`src/rtl/gpio_apb_arb.sv`:
```
// gpio_apb_arb
// Two-requester round-robin arbiter that turns simple req/ack transfers into
// APB3-style cycles (no PREADY) towards a two-register GPIO slave.
//
// Ports
//   PCLK, PRESET           clock, synchronous active-high reset
//   reqN, wrN, addrN,      requester N transfer request, direction, address,
//   wdataN                 write data (N = 0, 1)
//   ackN, errN, rdataN     one-cycle completion pulse with status / read data
//   PSEL, PENABLE, PWRITE, APB master outputs
//   PADDR, PWDATA
//   PRDATA                 APB read data from the slave
//
// Transfer flow: IDLE -> SETUP -> ACCESS -> DONE [-> GAP] -> IDLE for a legal
// address. An illegal address skips the bus: IDLE -> DONE with err set.
module gpio_apb_arb #(
    parameter logic [31:0] BASE_ADDR = 32'h4004_0000,
    parameter int unsigned IDLE_GAP  = 0
) (
    input  logic        PCLK,
    input  logic        PRESET,
    input  logic        req0,
    input  logic        req1,
    input  logic        wr0,
    input  logic        wr1,
    input  logic [31:0] addr0,
    input  logic [31:0] addr1,
    input  logic [31:0] wdata0,
    input  logic [31:0] wdata1,
    output logic        ack0,
    output logic        ack1,
    output logic        err0,
    output logic        err1,
    output logic [31:0] rdata0,
    output logic [31:0] rdata1,
    output logic        PSEL,
    output logic        PENABLE,
    output logic        PWRITE,
    output logic [31:0] PADDR,
    output logic [31:0] PWDATA,
    input  logic [31:0] PRDATA
);

    localparam logic [3:0]  GAP_LD   = IDLE_GAP[3:0];
    localparam bit          HAS_GAP  = (GAP_LD != 4'd0);
    localparam logic [31:0] REG1_ADR = BASE_ADDR + 32'd4;

    typedef enum logic [2:0] {
        S_IDLE,
        S_SETUP,
        S_ACCESS,
        S_DONE,
        S_GAP
    } state_t;

    state_t      state_q, state_d;
    logic        gnt_q, gnt_d;        // requester owning the current transfer
    logic        prio_q, prio_d;      // requester that wins a tie
    logic        wr_q, wr_d;
    logic        err_q, err_d;
    logic [31:0] rdata_q, rdata_d;
    logic [31:0] paddr_q, paddr_d;
    logic [31:0] pwdata_q, pwdata_d;
    logic [3:0]  gap_q, gap_d;

    logic        pick;
    logic        sel_wr;
    logic [31:0] sel_addr;
    logic [31:0] sel_wdata;

    function automatic logic addr_legal(input logic [31:0] a);
        return (a == BASE_ADDR) || (a == REG1_ADR);
    endfunction

    // Tie goes to prio_q; a lone request is granted directly.
    assign pick      = (req0 && req1) ? prio_q : req1;
    assign sel_wr    = pick ? wr1    : wr0;
    assign sel_addr  = pick ? addr1  : addr0;
    assign sel_wdata = pick ? wdata1 : wdata0;

    always_comb begin
        state_d  = state_q;
        gnt_d    = gnt_q;
        prio_d   = prio_q;
        wr_d     = wr_q;
        err_d    = err_q;
        rdata_d  = rdata_q;
        paddr_d  = paddr_q;
        pwdata_d = pwdata_q;
        gap_d    = gap_q;

        case (state_q)
            S_IDLE: begin
                if (req0 || req1) begin
                    gnt_d  = pick;
                    prio_d = ~pick;
                    wr_d   = sel_wr;
                    if (addr_legal(sel_addr)) begin
                        // Bus registers only move on a real APB cycle so
                        // PADDR/PWDATA keep their last driven values otherwise.
                        paddr_d  = sel_addr;
                        pwdata_d = sel_wdata;
                        state_d  = S_SETUP;
                    end else begin
                        err_d   = 1'b1;
                        rdata_d = 32'd0;
                        state_d = S_DONE;
                    end
                end
            end
            S_SETUP: state_d = S_ACCESS;
            S_ACCESS: begin
                err_d   = 1'b0;
                rdata_d = wr_q ? 32'd0 : PRDATA;
                state_d = S_DONE;
            end
            S_DONE: begin
                if (HAS_GAP) begin
                    gap_d   = GAP_LD;
                    state_d = S_GAP;
                end else begin
                    state_d = S_IDLE;
                end
            end
            S_GAP: begin
                gap_d = gap_q - 4'd1;
                if (gap_q <= 4'd1) begin
                    gap_d   = 4'd0;
                    state_d = S_IDLE;
                end
            end
            default: state_d = S_IDLE;
        endcase
    end

    always_ff @(posedge PCLK) begin
        if (PRESET) begin
            state_q  <= S_IDLE;
            gnt_q    <= 1'b0;
            prio_q   <= 1'b0;
            wr_q     <= 1'b0;
            err_q    <= 1'b0;
            rdata_q  <= 32'd0;
            paddr_q  <= 32'd0;
            pwdata_q <= 32'd0;
            gap_q    <= 4'd0;
        end else begin
            state_q  <= state_d;
            gnt_q    <= gnt_d;
            prio_q   <= prio_d;
            wr_q     <= wr_d;
            err_q    <= err_d;
            rdata_q  <= rdata_d;
            paddr_q  <= paddr_d;
            pwdata_q <= pwdata_d;
            gap_q    <= gap_d;
        end
    end

    logic done;
    assign done = (state_q == S_DONE);

    assign PSEL    = (state_q == S_SETUP) || (state_q == S_ACCESS);
    assign PENABLE = (state_q == S_ACCESS);
    assign PWRITE  = PSEL && wr_q;
    assign PADDR   = paddr_q;
    assign PWDATA  = pwdata_q;

    // Completion outputs are forced to zero for the non-owning requester.
    assign ack0   = done && !gnt_q;
    assign ack1   = done &&  gnt_q;
    assign err0   = ack0 && err_q;
    assign err1   = ack1 && err_q;
    assign rdata0 = ack0 ? rdata_q : 32'd0;
    assign rdata1 = ack1 ? rdata_q : 32'd0;

endmodule

```
`config.mk`:
```
export PLATFORM = asap7
export DESIGN_NAME = gpio_apb_arb
export DESIGN_NICKNAME = d
export VERILOG_FILES = /design/src/rtl/gpio_apb_arb.sv
export SDC_FILE = /design/constraint.sdc
export NUM_CORES = 1
export LEC_CHECK = 0
export BUFFER_PORTS_ARGS = -buffer_cell BUFx2_ASAP7_75t_R
export CAP_MARGIN = 0
export CORE_ASPECT_RATIO = 0.6
export CORE_MARGIN = 1.5
export CORE_UTILIZATION = 42
export CORNER = TC
export CTS_BUF_LIST = BUFx16f_ASAP7_75t_R
export DETAILED_ROUTE_END_ITERATION = 6
export PLACE_DENSITY_LB_ADDON = 0.15
export SKIP_CTS_REPAIR_TIMING = 1
export SYNTH_ARGS = -nofsm -noshare
export SYNTH_HDL_FRONTEND = slang
export SYNTH_SLANG_ARGS = --single-unit
```
`constraint.sdc`:
```
# times in ps, capacitances in fF
create_clock -name PCLK -period 300 [get_ports PCLK]
set_input_delay 60 -clock PCLK [delete_from_list [all_inputs] [get_ports PCLK]]
set_output_delay 60 -clock PCLK [all_outputs]
set_load 1 [all_outputs]
```
## After elaboration in Yosys (flattened, before gate mapping)

Index checks and enable logic that the tools add are counted.

| operators by class | value |
|---|---|
| muxes and demuxes | 18 |
| equality and inequality tests | 9 |
| bitwise logic cells | 1 |
| add/sub/neg operators | 1 |
| reductions and logical operators | 16 |
| $lt $le $gt $ge | 1 |

Operators by type and width:

| operator | count |
|---|---|
| $mux 32 | 7 |
| $eq 32x31->1 const B | 2 |
| $pmux 32 s2 | 1 |
| $pmux 3 s4 | 1 |
| $eq 3x2->1 const B | 2 |
| $logic_and 1x1->1 | 6 |
| $mux 3 | 2 |
| $ne 2x2->1 const B | 3 |
| $reduce_and 3->1 | 2 |
| $le 4x1->1 const B | 1 |
| $mux 1 | 4 |
| $mux 4 | 1 |
| $reduce_and 2->1 | 2 |
| $sub 4x1->4 const B | 1 |
| $eq 3x1->1 const B | 1 |
| $eq 3x3->1 const B | 1 |
| $logic_not 3->1 | 1 |
| $logic_or 1x1->1 | 3 |
| $mux 2 | 1 |
| $pmux 1 s2 | 1 |
| $reduce_bool 2->1 | 1 |
| $logic_not 1->1 | 1 |
| $not 1->1 | 1 |

| storage, ports and cells | value |
|---|---|
| input bits | 166 |
| register bits | 107 |
| output and inout bits | 135 |

## Longest topological paths before layout

Gate-level depths: netlist (run 1).

| depth | value |
|---|---|
| word-level depth | 8 |
| depth in mapped cells | 8 |
| mapped depth without buffers | 6 |

## Worst setup path before layout (run 1)

Ideal clock, no wire load.

| path | value |
|---|---|
| kind | input port to flip-flop |
| start point | input port addr0[14] |
| end point | register pwdata_q[3], in the netlist PWDATA[3] |
| arrival time | 292.8 ps |
| slack | -12.9 ps |
| buffers on the path | 2 |
| cell stages on the path | 8 |
| setup time | 20.1 ps |
| cells stage by stage | OR4x1 -> OR5x1 -> OR3x1 -> AO211x2 -> BUFx4f -> BUFx6f -> NAND2x1 -> OA211x2 |

| on the way | value |
|---|---|
| word-level cells in the longest chain between the ends | 4 |

RTL lines:

| item | RTL line | RTL |
|---|---|---|
| start, declared | 26 | `input logic [31:0] addr0,` |
| $mux 32 (*) | 78 | `assign sel_addr = pick ? addr1 : addr0;` |
| $eq 32x31->1 | 72 | `return (a == BASE_ADDR) \|\| (a == REG1_ADR);` |
| $logic_or 1x1->1 (*) | 72 |  |
| $reduce_and 3->1 (no source line) (*) | -- |  |
| end signal, assigned | 155 | `pwdata_q <= pwdata_d;` |
| end, declared | 63 | `logic [31:0] pwdata_q, pwdata_d;` |

Mark *: on every way between the ends. The rest lies on a longest branch, timed or not.
A chain may end at the register's enable or synchronous reset.

## Worst setup path in the final report (run 1)

| path | value |
|---|---|
| start point | register state_q[0] |
| end point | output port rdata1[9] |

| on the way | value |
|---|---|
| word-level cells in the longest chain between the ends | 3 |

RTL lines:

| item | RTL line | RTL |
|---|---|---|
| start, declared | 56 | `state_t state_q, state_d;` |
| start signal, assigned | 148 | `state_q <= state_d;` |
| $eq 3x2->1 | 161 | `assign done = (state_q == S_DONE);` |
| $logic_and 1x1->1 | 171 | `assign ack1 = done && gnt_q;` |
| $mux 32 | 175 | `assign rdata1 = ack1 ? rdata_q : 32'd0;` |
| end, declared | 35 | `output logic [31:0] rdata1,` |

Every way passes these cells.

==> impl_metrics.tcl, run 1 <==
set metrics [dict create \
    wl_per_cell_um 2.27 \
    finalWirelength_mm 2.18 \
    slew-limit-headroom_pct 67.7 \
    die_y_um 13.0 \
    critical_path_class "register to output port" \
    crit_arrival_ps 248 \
    layout-drive-gt1-share_pct 47.4 \
    place_hpwl_mm 1.72 \
    timing.final.crit_share_pct 103 \
    cp_max_fo 8 \
    crit_path_start_kind "register" \
    max_freq_mhz 3250 \
    netlist_area_um2 69.4 \
    syn_nets 743 \
    io_pins 301 \
    reg2reg_from "prio_q" \
    std_cell_rows 36 \
    worstSetupStartpoint "state_q[0]" \
    rr_worst_depth 8 \
    cts_made_buffers 9 \
    cap_violations 0 \
    cp_cell_sequence "BUFx3 -> OR3x2 -> BUFx6f -> NOR2x1 -> BUFx2" \
    clk_path_buf_depth 2 \
    ant_nets 0 \
    clkSlewWorstSetupHoldPaths_ps 16 \
    routed_via_density 6.75 \
    avgSynthCellArea_um2 0.120 \
    worstMarginPinSlew_ps 103 \
    p_clk_share_pct 43.0 \
    synthCells 577 \
    setup_viol 66 \
    violations "setup timing" \
    cp_data_required_time_ps 240 \
    dp_cells 927 \
    finalNonFillerCells 959 \
    overflow 0 \
    clk-insertion-delay-late_ps 48 \
    area_delta_synth_final_pct 43.8 \
    power_density_mw_per_mm2 9870 \
    antenna_cells 0 \
    clock-root-buffer "BUFx16f" \
    slowest_delay_ps 54 \
    grt_pass1_vias 6112 \
    ys_seq_elements 102 \
    yosys-top-cells-count "INVx1 (108), DFFHQNx1 (102), NOR2x1 (67)" \
    hp-class "input pin to register" \
    status "complete, but fails checks" \
    p_sw_w 0.000249 \
    synth_area_leaders "DFFHQNx1 (43%), NOR2x1 (8.4%), AND3x1 (8.2%)" \
    worstHoldPathCells 2 \
    fin_worst_skew_ps 3.54 \
    internal-power_w 0.000735 \
    rr_endpoint "PWDATA[1]" \
    coreArea_um2 161 \
    netlist.area_leader.share_pct 42.9 \
    r2r_setup_slack_ps 9 \
    synthArstFlopShare_pct 0 \
    finalHoldViolCount 0 \
    dr.first_iter.drc_count 143 \
    comb_power_share_pct 13.4 \
    finalPower_w 0.000984 \
    slew_violations 0 \
    crit_end "rdata1[9]" \
    die_w_um 19.6 \
    grt_max_degree 39 \
    irDropWorstVdd_mv 7.07 \
    nNetsFinal 1048 \
    fin_ws_ps -7.96 \
    synth_cell_types 23 \
    synth_warnings 1 \
    seqPwrFrac_pct 43.6 \
    critPathSlowestCell "DFFHQNx1" \
    grt_pass1_wl_mm 3.13 \
    seq_area_frac_synth_pct 42.9 \
    p_leak_nw 103 \
    cp-end-kind "output port" \
    finalCriticalPeriod_ps 308 \
    rsz0062_at_grt "yes" \
    drtPass1Iterations 4 \
    drc 0 \
    n_fill_cell 883 \
    switching_share_pct 25.3 \
    initial_core_util_pct 43.1 \
    portBuffers 300 \
    cts_tree "done" \
    vias 6472 \
    gp_congestion 0.589 \
    dieArea_um2 254 \
    synth_top_area_cell "DFFHQNx1" \
    grtUsageTotal_pct 9.54 \
    cts.sinks 102 \
    cts_max_level 3 \
    synth_flop_cell "DFFHQNx1" \
    synthMostInstantiatedCell "INVx1" \
]
-- cell type report --
class	instances	area, µm²	share of cell area [%]
clock buffer	10	3.21	3.22
clock inverter	6	1.33	1.33
tap	72	2.10	2.10
multi-input combinational	320	31.3	31.3
inverter	108	4.75	4.77
sequential	102	29.8	29.8
timing repair buffer	341	27.3	27.4
-- sequential cells by signal, indices dropped and copies added, names as in the netlist --
register	cells
PWDATA	32
rdata_q	32
PADDR	32
err_q	1
wr_q	1
prio_q	1
state_q	2
gnt_q	1
-- power by group through the flow --
stage                     sequential (W)  clock (W)  combinational (W)
after floorplan                 0.000439          0          0.0000729
after global placement          0.000441          0           0.000120
after detailed placement        0.000441          0           0.000122
after CTS                       0.000430   0.000426           0.000122
after global routing            0.000429   0.000439           0.000138
final                           0.000429   0.000423           0.000131
-- per-stage QoR --
step           TNS, ps  hold WS (ps)  instance area (µm²)  setup slack, ps  utilization [%]
6_report          -292          29.5                 99.7            -7.96             61.9
5_1_grt           -894          28.3                 99.7            -17.5             61.9
4_1_cts          -1079          28.1                 96.7            -19.7             60.0
3_5_place_dp     -1822          55.1                 92.1            -24.4             57.2
3_3_place_gp     -1402          53.9                 92.1            -19.1             57.2
2_1_floorplan        0          51.0                 69.8            0.861                -
-- per-layer routing --
layer  vias up  global-route usage, %  wire, µm
M3         542                   17.4       929
M5           0                   3.12       129
M1        2519                      -         -
M7           -                      0         0
M6           0                      0         0
M2        3255                   19.8       792
M4         156                   6.68       329
-- critical path: cells and delay by family, from the launching register on --
kind	cells	cell delay (ps)
buf+inv	3	80
simple gates	2	64
flops	1	54
-- cell usage in the layout, fill, tap and decap left out, drive strengths merged, types with 3 or more instances in the layout --
master     n
CKINVDC    3
AND3      65
OA21       3
BUF      351
AOI21      3
AND2       6
OR4       13
NAND2     38
OR3        6
AO21      39
OA211     36
OR2        3
OR5        4
DFFHQN   102
NOR2      67
INV      111
AO32      32
AO211      3
-- how the worst min path moves through the flow --
stage                from           to  slack [ps]
4_1_cts        PRDATA[20]  rdata_q[20]          28
3_5_place_dp    PADDR[30]    PADDR[30]          55
6_report       PRDATA[20]  rdata_q[20]          29
2_1_floorplan   PADDR[18]    PADDR[18]          51
3_3_place_gp    PADDR[18]    PADDR[18]          54
5_1_grt         PRDATA[8]   rdata_q[8]          28
-- logic make-up after synthesis --
| kind of cell | count (synthesis) | share of synthesized area, % |
|---|---|---|
| flip-flops | 102 | 42.9 |
| XOR/XNOR | 1 | 0.231 |
| AND/OR/NAND/NOR | 202 | 25.9 |
| buffers and inverters | 155 | 12.5 |
| AO/OA/AOI/OAI | 117 | 18.5 |
Note: power is estimated with default switching activity, not from simulation.
==> run 2, diff against run 1 <==
--- a/config.mk
+++ b/config.mk
@@ -8,13 +8,13 @@
 export BUFFER_PORTS_ARGS = -buffer_cell BUFx2_ASAP7_75t_R
 export CAP_MARGIN = 0
 export CORE_ASPECT_RATIO = 0.6
-export CORE_MARGIN = 1.5
 export CORE_UTILIZATION = 42
 export CORNER = TC
 export CTS_BUF_LIST = BUFx16f_ASAP7_75t_R
 export DETAILED_ROUTE_END_ITERATION = 6
-export PLACE_DENSITY_LB_ADDON = 0.15
+export PLACE_DENSITY = 0.81
 export SKIP_CTS_REPAIR_TIMING = 1
+export SLEW_MARGIN = 20
 export SYNTH_ARGS = -nofsm -noshare
 export SYNTH_HDL_FRONTEND = slang
 export SYNTH_SLANG_ARGS = --single-unit
==> impl_metrics.tcl, run 2 (synthesis results as in run 1) <==
set metrics [dict create \
    fin_worst_skew_ps 4.23 \
    cts_max_level 3 \
    vias 6392 \
    clk-insertion-delay-late_ps 49 \
    drtPass1Iterations 4 \
    setup_viol 48 \
    status "complete, but fails checks" \
    cap_violations 0 \
    finalPower_w 0.00100 \
    crit_arrival_ps 348 \
    fin_setup_tns_ps -112 \
    cts_made_buffers 9 \
    critical_path_class "register to register" \
    layout_common_cells "BUFx2 (284), INVx1 (107), DFFHQNx1 (100)" \
    layout-drive-gt1-share_pct 47.1 \
    place_hpwl_mm 1.51 \
    grt_pass1_vias 6149 \
    finalCriticalPeriod_ps 307 \
    portBuffers 300 \
    routed_via_density 6.65 \
    seqCellArea_um2 29.8 \
    crit_path_start_kind "register" \
    gp_congestion 0.587 \
    nNetsFinal 1050 \
    timing.final.crit_share_pct 102 \
    cp_max_fo 24 \
    cts.sinks 102 \
    final_area_um2 99.5 \
    die_w_um 18.6 \
    area_delta_synth_final_pct 43.5 \
    initial_core_util_pct 43.2 \
    irDropWorstVdd_mv 6.43 \
    rsz0062_at_grt "yes" \
    fin_ws_ps -7.11 \
    grt_max_degree 41 \
    power_density_mw_per_mm2 10100 \
    multiInputGateArea_um2 31.1 \
    io_pins 301 \
    drc 0 \
    final_common_cell "BUFx2" \
    cts_tree "done" \
    wl_per_cell_um 2.01 \
    grt_pass1_wl_mm 2.94 \
    cp-end-kind "register" \
    n_fill_cell 890 \
    violations "setup timing" \
    p_leak_nw 101 \
    slew_violations 0 \
    die_y_um 12.0 \
    dieArea_um2 222 \
    clk_path_buf_depth 2 \
    slew-limit-headroom_pct 70.5 \
    std_cell_rows 36 \
    clock-root-buffer "BUFx16f" \
    antenna_cells 0 \
    postPlaceCellArea_um2 92.7 \
    worstMarginPinSlew_ps 94.5 \
    hp-class "input pin to register" \
    clkSlewWorstSetupHoldPaths_ps 16 \
    coreArea_um2 161 \
    dr.first_iter.drc_count 145 \
    grtUsageTotal_pct 10.3 \
    cp_data_required_time_ps 341 \
    finalWirelength_mm 1.93 \
    max_freq_mhz 3260 \
    ant_nets 0 \
    finalHoldViolCount 0 \
    overflow 0 \
]
## run 2: cell types whose count changed in the layout (fill, tap and decap cells not counted), sizes merged
cell     previous run  this run
BUF               351       354
CKINVDC             3         2
## run 2: report_power, final
part	leakage (nW)	total, W	switching, W	internal, W
registers	22.5	0.000430	0.0000110	0.000419
logic	72.4	0.000131	0.0000585	0.0000726
clock network	6.42	0.000442	0.000178	0.000264
total	101	0.00100	0.000247	0.000756
## run 2: path summary, 6_finish.rpt
kind / start / end / slack, ps / cells after the start
worst min register to register: PADDR[18] / PADDR[18] / 54 / 1
worst min-delay path: PRDATA[1] / rdata_q[1] / 30 / 2
worst max register to register: prio_q / PWDATA[3] / -7 / 8
worst max-delay path: prio_q / PWDATA[3] / -7 / 8
## run 2: cell type report
type / instances / share of cell area (%)
repair buffers: 343 / 27.4
multi-input cells: 320 / 31.3
flip-flops and latches: 102 / 29.9
clock buffers: 11 / 3.55
well taps: 72 / 2.11
inverters: 108 / 4.76
clock inverters: 5 / 0.996
## run 2: critical path: stages (launching register included)
cell and delay, ps:
DFFHQNx1 64, BUFx3 27, NAND2x2 14, AO211x2 27, AO22x2 28, BUFx3 20
OR4x2 51, BUFx12f 25, OA211x2 35
## run 2: layer usage
| metal | part of all wire [%] | GRT usage [%] | wire length (µm) |
|---|---|---|---|
| M6 | 0.052 | 0.0837 | 1 |
| M2 | 36 | 22.0 | 705 |
| M4 | 14 | 6.02 | 274 |
| M5 | 8.8 | 5.07 | 171 |
| M3 | 40 | 17.8 | 782 |
| M7 | 0 | 0 | 0 |
## run 2: through the flow
stage / instances / util [%] / setup slack, ps / hold slack [ps]
floorplan: 577 / - / 0.861 / 51.0
global placement: 934 / 57.7 / -27.5 / 53.3
detailed placement: 934 / 57.7 / -30.9 / 54.6
CTS: 950 / 60.5 / -21.2 / 27.4
global route: 961 / 62.0 / -10.9 / 27.6
finish: 961 / 62.0 / -7.11 / 29.7
==> run 3, diff against run 2 <==
--- a/config.mk
+++ b/config.mk
@@ -8,11 +8,11 @@
 export BUFFER_PORTS_ARGS = -buffer_cell BUFx2_ASAP7_75t_R
 export CAP_MARGIN = 0
 export CORE_ASPECT_RATIO = 0.6
-export CORE_UTILIZATION = 42
+export CORE_UTILIZATION = 40
 export CORNER = TC
 export CTS_BUF_LIST = BUFx16f_ASAP7_75t_R
 export DETAILED_ROUTE_END_ITERATION = 6
-export PLACE_DENSITY = 0.81
+export PLACE_DENSITY = 0.78
 export SKIP_CTS_REPAIR_TIMING = 1
 export SLEW_MARGIN = 20
 export SYNTH_ARGS = -nofsm -noshare
==> impl_metrics.tcl, run 3 (synthesis results as in run 1) <==
set metrics [dict create \
    status "complete, but fails checks" \
    violations "setup timing" \
    portBuffers 300 \
    p_clk_share_pct 43.8 \
    cts_tree "done" \
    layout_common_cells "BUFx2 (296), INVx1 (107), DFFHQNx1 (101)" \
    cts.sinks 102 \
    clkSlewWorstSetupHoldPaths_ps 13 \
    grt_max_degree 68 \
    final_common_cell "BUFx2" \
    dp_cells 927 \
    clk-insertion-delay-late_ps 48 \
    grt_pass1_wl_mm 2.87 \
    clock-root-buffer "BUFx16f" \
    grtUsageTotal_pct 9.50 \
    ant_nets 0 \
    routed_via_density 6.52 \
    slew_violations 0 \
    grt_pass1_vias 5966 \
    finalHoldViolCount 0 \
    setup_viol 49 \
    p_leak_nw 98.7 \
    slew-limit-headroom_pct 67.2 \
    clk_path_buf_depth 2 \
    area_delta_synth_final_pct 41.9 \
    power_density_mw_per_mm2 10100 \
    cp_max_fo 17 \
    finalWirelength_mm 1.89 \
    vias 6241 \
    layout-drive-gt1-share_pct 46.5 \
    cts_max_level 3 \
    die_y_um 12.2 \
    fin_ws_ps -4.30 \
    internal-power_w 0.000752 \
    dr.first_iter.drc_count 202 \
    cp_data_required_time_ps 240 \
    comb_power_share_pct 12.9 \
    die_w_um 19.0 \
    cap_violations 0 \
    std_cell_rows 37 \
    io_pins 301 \
    p_sw_w 0.000240 \
    max_freq_mhz 3290 \
    coreArea_um2 169 \
    irDropWorstVdd_mv 4.26 \
    switching_share_pct 24.2 \
    timing.final.crit_share_pct 101 \
    critical_path_class "register to output port" \
    fin_worst_skew_ps 3.25 \
    nNetsFinal 1044 \
    hp-class "input pin to register" \
    gp_congestion 0.616 \
    drtPass1Iterations 4 \
    initial_core_util_pct 41.0 \
    worstMarginPinSlew_ps 105 \
    drc 0 \
    wl_per_cell_um 1.98 \
    cts_made_buffers 9 \
    overflow 0 \
    finalNonFillerCells 957 \
    crit_arrival_ps 244 \
    cp-end-kind "output port" \
    antenna_cells 0 \
    rsz0062_at_grt "yes" \
    seqPwrFrac_pct 43.3 \
    finalCriticalPeriod_ps 304 \
    dieArea_um2 232 \
    crit_path_start_kind "register" \
    place_hpwl_mm 1.46 \
    finalPower_w 0.000992 \
]
[run 3: cell types whose count changed in the layout (fill, tap and decap cells not counted), moves of 2 or more]
cell / before / now
BUFx10: 0 / 2
BUFx12f: 3 / 1
BUFx2: 284 / 296
BUFx3: 41 / 25
BUFx4f: 0 / 2
BUFx6f: 15 / 11
NAND2x1: 36 / 38
NAND2x2: 2 / 0
OR3x1: 6 / 4
OR3x2: 0 / 2
[run 3: critical path: stages, from the launching register on]
cell and delay, ps:
DFFHQNx1 54, BUFx3 26, OR3x2 45, BUFx6f 33, NOR2x1 14, BUFx2 21
[run 3: worst paths after layout]
path	startpoint	end	slack (ps)	cells past startpoint
max	state_q[0]	rdata0[24]	-4	5
min	PRESET	PADDR[18]	30	2
max reg2reg	prio_q	PWDATA[10]	11	6
min reg2reg	PADDR[30]	PADDR[30]	53	1
[run 3: metrics by stage]
stage,setup slack (ps),hold WS [ps],TNS [ps],utilization [%],cell area [µm²]
global route,-14.6,29.1,-597,58.1,98.5
CTS,-19.7,27.9,-1037,57.1,96.7
finish,-4.30,29.8,-111,58.1,98.5
detailed placement,-23.2,53.6,-1574,54.4,92.2
global placement,-21.5,54.0,-1501,54.4,92.2
floorplan,0.861,51.0,0,-,69.8
[run 3: area by class of cell]
class                      count  area [µm²]
multi-input combinational    320        31.1
inverter                     108        4.74
fill                         923        70.9
sequential                   102        29.8
tap                           74        2.16
clock inverter                 5       0.948
clock buffer                  11        3.53
timing repair buffer         337        26.3
[run 3: power groups by stage]
stage | registers [W] | clock network, W | logic, W
final | 0.000429 | 0.000435 | 0.000128
after global routing | 0.000429 | 0.000453 | 0.000134
after CTS | 0.000430 | 0.000440 | 0.000121
after detailed placement | 0.000441 | 0 | 0.000121
after global placement | 0.000441 | 0 | 0.000120
after floorplan | 0.000439 | 0 | 0.0000729
[run 3: per-layer routing]
layer	routed length, µm	vias to the layer above	GRT usage, %
M5	144	2	4.23
M2	729	3097	20.7
M7	0	-	0
M6	0	0	0
M1	-	2511	-
M3	726	465	15.6
M4	292	166	6.82
